===== src/rtl/load_store_unit.sv =====
// load_store_unit
//   Memory-access stage behind the ALU. Accepts one load/store from EX, issues a
//   single word-aligned data-memory request with byte enables, waits for grant
//   (and read data for loads), extends the loaded value and presents a
//   write-back result to the register-file stage. req_ready stalls EX while an
//   operation is in flight.
//
//   Parameters : TIMEOUT_CYCLES - cycles allowed in REQ+WAIT_R before a bus
//                timeout error (1 .. 65535).
//   Build macro: LSU_MISALIGN_TRAP_EN - when defined, misaligned half/word
//                accesses fault with err_code 01 and never reach memory; when
//                undefined, the low address bits a width cannot use are ignored.
//
//   Ports:
//     clk, rst_n                      clock, asynchronous active-low reset
//     req_valid/req_ready             EX handshake
//     req_is_store, req_funct3,
//     req_addr, req_wdata, req_rd     operation descriptor
//     mem_req/mem_gnt                 memory request handshake
//     mem_we, mem_addr, mem_be,
//     mem_wdata                       request attributes (stable until grant)
//     mem_rvalid, mem_rdata           read response
//     done, wb_we, wb_rd, wb_data     completion pulse and write-back
//     err, err_code                   fault flag (with done) and cause
//                                     (00 none, 01 misaligned, 10 illegal
//                                     funct3, 11 bus timeout)

module load_store_unit #(
  parameter int unsigned TIMEOUT_CYCLES = 255
) (
  input  logic        clk,
  input  logic        rst_n,
  input  logic        req_valid,
  input  logic        req_is_store,
  input  logic [2:0]  req_funct3,
  input  logic [31:0] req_addr,
  input  logic [31:0] req_wdata,
  input  logic [4:0]  req_rd,
  output logic        req_ready,
  output logic        mem_req,
  output logic        mem_we,
  output logic [31:0] mem_addr,
  output logic [3:0]  mem_be,
  output logic [31:0] mem_wdata,
  input  logic        mem_gnt,
  input  logic        mem_rvalid,
  input  logic [31:0] mem_rdata,
  output logic        done,
  output logic        wb_we,
  output logic [4:0]  wb_rd,
  output logic [31:0] wb_data,
  output logic        err,
  output logic [1:0]  err_code
);

  typedef enum logic [1:0] {IDLE, REQ, WAIT_R, DONE} state_t;

  localparam logic [15:0] TO_LAST = 16'(TIMEOUT_CYCLES - 1);

  state_t      state_q, state_d;
  logic        is_store_q, is_store_d;
  logic [2:0]  funct3_q, funct3_d;
  logic [31:0] addr_q, addr_d;
  logic [3:0]  be_q, be_d;
  logic [31:0] wdata_q, wdata_d;
  logic [4:0]  rd_q, rd_d;
  logic [15:0] cnt_q, cnt_d;
  logic        err_q, err_d;
  logic [1:0]  err_code_q, err_code_d;
  logic [31:0] wb_data_q, wb_data_d;
  logic [4:0]  wb_rd_q, wb_rd_d;

  // Accept-time decode
  logic        illegal;
  logic        misalign;
  logic [3:0]  be_n;
  logic [31:0] wdata_n;

  always_comb begin
    illegal = (req_funct3 == 3'b011) || (req_funct3[2:1] == 2'b11) ||
              (req_is_store && req_funct3[2]);
`ifdef LSU_MISALIGN_TRAP_EN
    case (req_funct3[1:0])
      2'b01:   misalign = req_addr[0];
      2'b10:   misalign = (req_addr[1:0] != 2'b00);
      default: misalign = 1'b0;
    endcase
`else
    misalign = 1'b0;
`endif
    case (req_funct3[1:0])
      2'b00: begin
        be_n    = 4'b0001 << req_addr[1:0];
        wdata_n = {4{req_wdata[7:0]}};
      end
      2'b01: begin
        be_n    = req_addr[1] ? 4'b1100 : 4'b0011;
        wdata_n = {2{req_wdata[15:0]}};
      end
      default: begin
        be_n    = 4'b1111;
        wdata_n = req_wdata;
      end
    endcase
  end

  // Load extraction from the returned word
  logic [7:0]  rbyte;
  logic [15:0] rhalf;
  logic [31:0] ext;

  always_comb begin
    case (addr_q[1:0])
      2'b00:   rbyte = mem_rdata[7:0];
      2'b01:   rbyte = mem_rdata[15:8];
      2'b10:   rbyte = mem_rdata[23:16];
      default: rbyte = mem_rdata[31:24];
    endcase
    rhalf = addr_q[1] ? mem_rdata[31:16] : mem_rdata[15:0];
    case (funct3_q)
      3'b000:  ext = {{24{rbyte[7]}}, rbyte};
      3'b001:  ext = {{16{rhalf[15]}}, rhalf};
      3'b100:  ext = {24'd0, rbyte};
      3'b101:  ext = {16'd0, rhalf};
      default: ext = mem_rdata;
    endcase
  end

  always_comb begin
    state_d    = state_q;
    is_store_d = is_store_q;
    funct3_d   = funct3_q;
    addr_d     = addr_q;
    be_d       = be_q;
    wdata_d    = wdata_q;
    rd_d       = rd_q;
    cnt_d      = cnt_q;
    err_d      = err_q;
    err_code_d = err_code_q;
    wb_data_d  = wb_data_q;
    wb_rd_d    = wb_rd_q;

    case (state_q)
      IDLE: begin
        if (req_valid) begin
          is_store_d = req_is_store;
          funct3_d   = req_funct3;
          addr_d     = req_addr;
          be_d       = be_n;
          wdata_d    = wdata_n;
          rd_d       = req_rd;
          cnt_d      = '0;
          if (illegal) begin
            state_d    = DONE;
            err_d      = 1'b1;
            err_code_d = 2'b10;
            wb_rd_d    = req_rd;
          end else if (misalign) begin
            state_d    = DONE;
            err_d      = 1'b1;
            err_code_d = 2'b01;
            wb_rd_d    = req_rd;
          end else begin
            state_d = REQ;
            err_d   = 1'b0;
          end
        end
      end
      REQ: begin
        // A grant in the expiry cycle still counts as progress.
        if (mem_gnt) begin
          if (is_store_q) begin
            state_d    = DONE;
            err_code_d = 2'b00;
            wb_rd_d    = rd_q;
          end else begin
            state_d = WAIT_R;
            cnt_d   = cnt_q + 16'd1;
          end
        end else if (cnt_q == TO_LAST) begin
          state_d    = DONE;
          err_d      = 1'b1;
          err_code_d = 2'b11;
          wb_rd_d    = rd_q;
        end else begin
          cnt_d = cnt_q + 16'd1;
        end
      end
      WAIT_R: begin
        if (mem_rvalid) begin
          state_d    = DONE;
          wb_data_d  = ext;
          err_code_d = 2'b00;
          wb_rd_d    = rd_q;
        end else if (cnt_q == TO_LAST) begin
          state_d    = DONE;
          err_d      = 1'b1;
          err_code_d = 2'b11;
          wb_rd_d    = rd_q;
        end else begin
          cnt_d = cnt_q + 16'd1;
        end
      end
      DONE: begin
        state_d = IDLE;
      end
      default: state_d = IDLE;
    endcase
  end

  always_ff @(posedge clk or negedge rst_n) begin
    if (!rst_n) begin
      state_q    <= IDLE;
      is_store_q <= 1'b0;
      funct3_q   <= '0;
      addr_q     <= '0;
      be_q       <= '0;
      wdata_q    <= '0;
      rd_q       <= '0;
      cnt_q      <= '0;
      err_q      <= 1'b0;
      err_code_q <= '0;
      wb_data_q  <= '0;
      wb_rd_q    <= '0;
    end else begin
      state_q    <= state_d;
      is_store_q <= is_store_d;
      funct3_q   <= funct3_d;
      addr_q     <= addr_d;
      be_q       <= be_d;
      wdata_q    <= wdata_d;
      rd_q       <= rd_d;
      cnt_q      <= cnt_d;
      err_q      <= err_d;
      err_code_q <= err_code_d;
      wb_data_q  <= wb_data_d;
      wb_rd_q    <= wb_rd_d;
    end
  end

  // req_ready is gated by rst_n so every output reads 0 while reset is held.
  assign req_ready = rst_n && (state_q == IDLE);
  assign mem_req   = (state_q == REQ);
  assign mem_we    = mem_req && is_store_q;
  assign mem_addr  = {addr_q[31:2], 2'b00};
  assign mem_be    = be_q;
  assign mem_wdata = wdata_q;
  assign done      = (state_q == DONE);
  assign err       = done && err_q;
  assign wb_we     = done && !is_store_q && !err_q;
  assign wb_rd     = wb_rd_q;
  assign wb_data   = wb_data_q;
  assign err_code  = err_code_q;

endmodule

===== config.mk =====
export PLATFORM = ihp-sg13g2
export DESIGN_NAME = load_store_unit
export DESIGN_NICKNAME = d
export VERILOG_FILES = /design/src/rtl/load_store_unit.sv
export SDC_FILE = /design/constraint.sdc
export NUM_CORES = 1
export LEC_CHECK = 0
export ABC_AREA = 1
export BUFFER_PORTS_ARGS = -buffer_cell sg13g2_buf_2
export CORE_UTILIZATION = 56
export CTS_CLUSTER_DIAMETER = 30
export DETAILED_ROUTE_END_ITERATION = 12
export PLACE_DENSITY = 0.87
export SYNTH_ARGS = -nofsm -noshare
export SYNTH_HDL_FRONTEND = slang
export SYNTH_SLANG_ARGS = --single-unit

===== constraint.sdc =====
create_clock -name clk -period 1.8 [get_ports clk]
set_input_delay 0.36 -clock clk [delete_from_list [all_inputs] [get_ports clk]]
set_output_delay 0.36 -clock clk [all_outputs]
set_load 0.03 [all_outputs]

* Word level (Yosys, flattened, before mapping)
Index checks and enable logic that the tools add are counted.
** Storage, ports and cells
- Register bits after elaboration :: 135
- Bits of input ports :: 110
- Output and inout bits :: 113
- Logic and storage cells :: 91
** Operators by class
- Add/sub/neg operators :: 1
- Equal/unequal tests :: 18
- Shift-type cells :: 1
- Multiplexer cells :: 39
- Reductions and logical operators :: 20
** Operators with widths (count)
- 32-bit one-hot mux with 4 select lines :: 1
- 16-bit two-way mux :: 6
- 32-bit one-hot mux with 2 select lines :: 1
- 16-bit one-hot mux with 3 select lines :: 1
- 5-bit two-way mux :: 6
- 8-bit one-hot mux with 3 select lines :: 1
- 2-bit two-way mux :: 11
- 16-bit by 1-bit adder with 16-bit output (second input constant) :: 1
- 16-bit by 8-bit equality test with 1-bit output (second input constant) :: 1
- 5-bit one-hot mux with 3 select lines :: 1
- 4-bit AND reduction :: 3
- 2-bit equality test (second input constant) :: 4
- 2-bit inequality test (second input constant) :: 4
- 2-bit one-hot mux with 4 select lines :: 1
- 4-bit one-hot mux with 2 select lines :: 1
- 2-bit by 1-bit equality test with 1-bit output (second input constant) :: 3
- 3-bit equality test (second input constant) :: 2
- 1-bit logical AND :: 6
- 2-bit logical NOT :: 3
- 1-bit two-way mux :: 6
- 2-bit one-hot mux with 3 select lines :: 1
- 4-bit two-way mux :: 1
- 2-bit AND reduction :: 2
- 1-bit by 2-bit left shift with 4-bit output (first input constant) :: 1
- 9 further kinds :: 11

* Logic depth before layout (Yosys ltp)
Gate-level depths: netlist of the first run.
- Depth in word-level cells :: 6
- Mapped depth :: 12
- Depth with buffers taken out :: 11

* Least setup slack after synthesis of the first run
Ideal clock, no wire load.
- Path type :: input -> register
- Start :: in req_valid
- End :: reg cnt_q[14]
- Library setup time :: 0.119 ns
- Data arrival time :: 1.178 ns
- Data required time :: 1.681 ns
- Slack :: 0.504 ns
- Cell stages on the path :: 9
- Buffers on the path :: 1
- Cell sequence :: inv_1 -> a21oi_2 -> nor2b_2 -> buf_4 -> nand3_1 -> nor3_2 -> and2_1 -> nor2_2 -> nor2_2
** Between the ends
- Word-level cells in the longest chain between the ends :: 2
** Ends and longest elaborated chain
- start, declared :: line 33 : input logic req_valid,
- 2-bit inequality test (no line)
- 4-bit AND reduction (no line)
- end signal, assigned :: line 233 : cnt_q <= cnt_d;
- end, declared :: line 67 : logic [15:0] cnt_q, cnt_d;
No other way between the ends.
A chain may end at the register's enable or synchronous reset.

* Final worst setup path of the first run
- Start :: reg state_q[1]
- End :: reg addr_q[8]
** Between the ends
- Word-level cells in the longest chain between the ends :: 2
** Ends and longest elaborated chain
- start, declared :: line 60 : state_t state_q, state_d;
- start signal, assigned :: line 226 : state_q <= state_d;
- 2-bit logical NOT :: line 143 : case (state_q)
- 2-bit AND reduction (no line)
- end signal, assigned :: line 229 : addr_q <= addr_d;
- end, declared :: line 63 : logic [31:0] addr_q, addr_d;
No other way between the ends.

==> results of run 1 <==
-- through the flow --
stage	hold slack, ns	cells
after floorplan	0.266	736
after global placement	0.277	959
after detailed placement	0.281	959
after CTS	0.160	1015
after global routing	0.164	1015
final	0.181	1015
-- registers in the layout (all words and copies together) (netlist names) --
register    cells
err_code        2
funct3_q        3
cnt_q          16
mem_wdata      32
err_q           1
state_q         2
is_store_q      1
wb_data        32
mem_be          4
rd_q            5
addr_q         32
wb_rd           5
-- where the power goes --
part	internal, mW	total (mW)	switching (mW)
Combinational	1.56	4.28	2.72
Sequential	5.85	6.32	0.473
Clock	2.64	3.71	1.07
-- worst register-to-register path: stages (launching register included) --
cell and delay (ns):
dfrbpq_1 0.24, nor2_2 0.11, nand2_1 0.14, buf_1 0.18, buf_1 0.21, buf_1 0.25
mux2_1 0.22
-- metal layers --
metal / track usage [%] / routed length (um)
Metal3: 17.2 / 11900
Metal2: 27.3 / 14100
Metal4: 0 / 602
Metal5: 0 / 6
-- layout by cell type (no fill, tap or decap), types with 6 or more instances in the layout --
master    count
inv_1       140
buf_1        66
buf_2       221
o21ai_1      44
nand2b_1      6
nor2_2       10
buf_8        33
nand3_1      14
nand2_2       8
nor2b_1       7
nor3_1       33
a22oi_1      49
nand2_1      80
mux2_1       38
a21oi_1      61
buf_16       16
nor2_1       34
dfrbpq_1    135
-- path summary, 6_finish.rpt --
kind | start | to | depth (start not counted)
worst max-delay path | state_q[1] | addr_q[8] | 6
worst min-delay path | req_wdata[21] | mem_wdata[21] | 3
worst max register to register | state_q[1] | addr_q[8] | 6
worst min register to register | wb_data[26] | wb_data[26] | 2
max in group asynchronous | rst_n | wb_data[16] | 3
min in group asynchronous | rst_n | rd_q[0] | 2
-- cells by family after synthesis --
group                  Yosys count  share of synthesized area, %
multiplexers                    38                          5.84
AND/OR/NAND/NOR                202                          14.3
buffers and inverters          200                          10.6
other                            1                        0.0615
flip-flops                     135                          56.1
AO/OA/AOI/OAI                  159                          13.2
-- layout make-up --
type,instances,area [um2],share of cell area [%]
flip-flops and latches,135,6610,43.1
clock buffers,49,1500,9.81
inverters,136,746,4.86
clock inverters,7,38.1,0.249
repair buffers,287,2480,16.2
tie cells,2,14.5,0.0947
multi-input cells,399,3930,25.6
==> results_dict.tcl, run 1 <==
set metrics [dict create \
    cp.required_ns 2.03 \
    cap_violations 0 \
    finalCriticalPeriod_ns 1.49 \
    final_area_um2 15300 \
    cts_root_buffer "buf_8" \
    initial_core_util_pct 56.9 \
    cellLeakagePower_nw 465 \
    grt_pass1_wl_um 40900 \
    coreArea_um2 20800 \
    synth_top_cell_area_share_pct 56.1 \
    drv_slew 0 \
    cts_hold_buf 0 \
    ctsResizeCount 0 \
    finalWorstSetupSlack_ns 0.315 \
    cp_data_arrival_time_ns 1.72 \
    die_x_um 180 \
    path_max_fanout 8 \
    place_ws_ns 0.269 \
    drt_iter0_markers 292 \
    violations "max-fanout violations" \
    cp_top_family "buffers and inverters" \
    syn_avg_cell_area_um2 16.1 \
    netlist_top_cells_count "dfrbpq_1, inv_1, nand2_1, a21oi_1, buf_1" \
    crit_chain "nor2_2 > nand2_1 > buf_1 > buf_1 > buf_1 > mux2_1" \
    wl_per_cell_um 26.3 \
    h-tree-depth 5 \
    cts_tree "built" \
    vias_per_cell 5.68 \
    finalSetupViolCount 0 \
    cts_buffers 49 \
    synth_top_area_cell "dfrbpq_1" \
    n_antenna_cell 0 \
    power_density_nw_per_um2 934 \
    utilization_pct 73.9 \
    taps 0 \
    ys_seq_area_share_pct 56.1 \
    finalSetupTns_ns 0 \
    clock-sinks 135 \
    insertion_delay_ns 0.36 \
    dp_hpwl_um 21100 \
    syn_to_final_growth_pct 29.9 \
    place_congestion 0.616 \
    synth-seq-cells 135 \
    irDropWorstVdd_v 0.0128 \
    rrSetupSlack_ns 0.31 \
    relSlewSlack_pct 87.1 \
    worstSetupPathType "reg2reg" \
    crit_path_end_kind "flop" \
    period_share_pct 82.5 \
    fin_skew_ns 0.0118 \
    grt_setup_unrepaired "false" \
    drc 0 \
    grt_usage_pct 10.8 \
    final_nets 1120 \
    fmax_mhz 673 \
    postRouteAntennaNets 0 \
    ys_warn_count 1 \
    cts_buffer_depth 3 \
    final.fill_count 900 \
    clk_pin_slew_ns 0.02 \
    vias 5766 \
    worst_pin_slew_ns 0.322 \
    syn_inst 735 \
    place_area_um2 13800 \
    die-area_um2 32500 \
    hp-class "in2reg" \
    slowest_delay_ns 0.25 \
    status "finished with violations" \
    dr.pass1.iters 5 \
    rows 38 \
    cts_setup_buffers 0 \
    boundaryPins 223 \
    synth_ff_type "dfrbpq_1" \
    grt_antenna_before_repair 0 \
    final_layout_size_suffix_gt1_share_pct 29.3 \
    hold_violations 0 \
    synth_most_common_cell "dfrbpq_1" \
    critPathLaunchType "flop" \
    cpMaxStageDelayCell "buf_1" \
    grt_start_max_net_pins 17 \
    syn_area_um2 11800 \
    synth_cell_types 28 \
    synth.area.top_cells "dfrbpq_1, inv_1, mux2_1, nand2_1, a21oi_1" \
    first_global_vias 5875 \
    routed_wl_um 26700 \
    portBuffers 220 \
    path_common_cell "buf_1" \
    grt_overflow 0 \
    path_buf_inv 3 \
    p_total_mw 14.3 \
    die_h_um 180 \
    drv_fanout 1 \
]
No activity file was read; power rests on OpenSTA's default activity.
==> inputs of run 2 (changes only) <==
--- a/config.mk
+++ b/config.mk
@@ -7,10 +7,10 @@
 export LEC_CHECK = 0
 export ABC_AREA = 1
 export BUFFER_PORTS_ARGS = -buffer_cell sg13g2_buf_2
-export CORE_UTILIZATION = 56
+export CORE_UTILIZATION = 52
 export CTS_CLUSTER_DIAMETER = 30
 export DETAILED_ROUTE_END_ITERATION = 12
-export PLACE_DENSITY = 0.87
+export PLACE_DENSITY = 0.82
 export SYNTH_ARGS = -nofsm -noshare
 export SYNTH_HDL_FRONTEND = slang
 export SYNTH_SLANG_ARGS = --single-unit
==> constraint.sdc (replaced) <==
create_clock -name clk -period 1.45 [get_ports clk]
set_input_delay 0.29 -clock clk [delete_from_list [all_inputs] [get_ports clk]]
set_output_delay 0.29 -clock clk [all_outputs]
set_load 0.03 [all_outputs]
==> results_dict.tcl, run 2 (same netlist as run 1, synthesis figures left out) <==
set metrics [dict create \
    boundaryPins 223 \
    stdcell_count 1024 \
    cp_data_arrival_time_ns 1.57 \
    die-area_um2 34500 \
    power_density_nw_per_um2 1160 \
    worst_pin_slew_ns 0.305 \
    coreArea_um2 22100 \
    relSlewSlack_pct 87.8 \
    portBuffers 220 \
    die_h_um 186 \
    worstSetupPathType "reg2reg" \
    crit_path_end_kind "flop" \
    fin_skew_ns 0.00478 \
    drv_fanout 1 \
    finalCriticalPeriod_ns 1.34 \
    final_layout_size_suffix_gt1_share_pct 30.8 \
    die_x_um 186 \
    grt_overflow 0 \
    wl_metal2_um 14000 \
    place_inst 966 \
    finalSetupViolCount 0 \
    cp.required_ns 1.68 \
    irDropWorstVdd_v 0.0271 \
    cts_buffer_depth 3 \
    fmax_mhz 745 \
    vias_per_cell 5.67 \
    drt_iter0_markers 398 \
    status "finished with violations" \
    wl_metal3_um 12300 \
    most-common-layout-cells "buf_2, inv_1, dfrbpq_1" \
    syn_to_final_growth_pct 31.2 \
    cts_root_buffer "buf_8" \
    cellLeakagePower_nw 545 \
    metal4WireLength_um 588 \
    final.fill_count 1015 \
    final_nets 1129 \
    hp-class "in2reg" \
    grt_pass1_wl_um 40700 \
    grt_antenna_before_repair 0 \
    postRouteAntennaNets 0 \
    cts_tree "built" \
    cap_violations 0 \
    initial_core_util_pct 53.3 \
    dp_hpwl_um 21100 \
    drc 0 \
    routed_wl_um 26900 \
    wl_per_cell_um 26.2 \
    critPathLaunchType "flop" \
    final_common_cell "buf_2" \
    taps 0 \
    grt_usage_pct 10.3 \
    utilization_pct 69.9 \
    drv_slew 0 \
    path_max_fanout 6 \
    clk_pin_slew_ns 0.03 \
    period_share_pct 92.6 \
    h-tree-depth 5 \
    place_congestion 0.598 \
    dr.pass1.iters 4 \
    rows 39 \
    n_antenna_cell 0 \
    cts_buffers 49 \
    hold_violations 0 \
    grt_start_max_net_pins 17 \
    clock-sinks 135 \
    insertion_delay_ns 0.36 \
    first_global_vias 6162 \
    violations "max-fanout violations" \
    vias 5809 \
]
[run 2: cell count changes in the layout (fill, tap and decap cells not counted), sizes merged]
cell,previous run,this run
buf,336,345
[run 2: per-layer routing]
layer | vias up | part of all wire, % | global-route usage (%)
Metal5 | - | 0 | 0
Metal4 | 0 | 2.2 | 0.182
Metal3 | 112 | 46 | 17.0
Metal2 | 2656 | 52 | 24.8
Metal1 | 3041 | - | -
[run 2: cell type report]
type / count / area (um2) / area share, %
multi-input combinational: 399 / 3940 / 25.4
tie: 2 / 14.5 / 0.0937
clock inverter: 7 / 38.1 / 0.246
clock buffer: 49 / 1500 / 9.71
inverter: 136 / 746 / 4.82
sequential: 135 / 6620 / 42.7
timing repair buffer: 296 / 2630 / 17.0
[run 2: final timing paths]
check | from | to | slack [ns] | cells after the start
worst max-delay path | state_q[0] | cnt_q[6] | 0.11 | 10
worst min register to register | rd_q[2] | rd_q[2] | 0.29 | 2
min in group asynchronous | rst_n | err_q | 0.20 | 1
worst max register to register | state_q[0] | cnt_q[6] | 0.11 | 10
worst min-delay path | req_wdata[23] | mem_wdata[23] | 0.1 | 3
max in group asynchronous | rst_n | wb_data[30] | 0.79 | 3
[run 2: critical path: stages, from the launching register on]
cell      delay [ns]
dfrbpq_1        0.24
nor2_2          0.11
a21oi_2         0.10
nor2b_2         0.17
buf_2           0.13
nand2_1         0.08
nor2b_1         0.11
nand2_1         0.11
inv_1           0.06
nor2_1          0.04
nor3_1          0.07
[run 2: what timing repair did]
item | in CTS | in global routing
setup endpoints to repair | 0 | 6
setup buffers | 0 | 2
hold buffers | 0 | 0
gates resized for setup | 0 | 3
[run 2: where the power goes]
part           total [mW]  internal, mW  switching, mW
clock                4.64          3.28           1.36
sequential           7.87          7.27          0.601
combinational        5.39          2.01           3.38
total                17.9          12.6           5.34
[run 2: per-stage QoR]
step | setup WS (ns) | power [mW] | cell area [um2] | hold WS [ns] | TNS (ns)
2_1_floorplan | 0.219 | 11.4 | 11800 | 0.266 | 0
3_3_place_gp | 0.123 | 13.1 | 13900 | 0.280 | 0
3_5_place_dp | 0.0437 | 13.2 | 13900 | 0.281 | 0
4_1_cts | 0.0725 | 17.9 | 15500 | 0.0839 | 0
5_1_grt | -0.00215 | 18.7 | 15500 | 0.0889 | -0.00221
6_report | 0.108 | 17.9 | 15500 | 0.0997 | 0
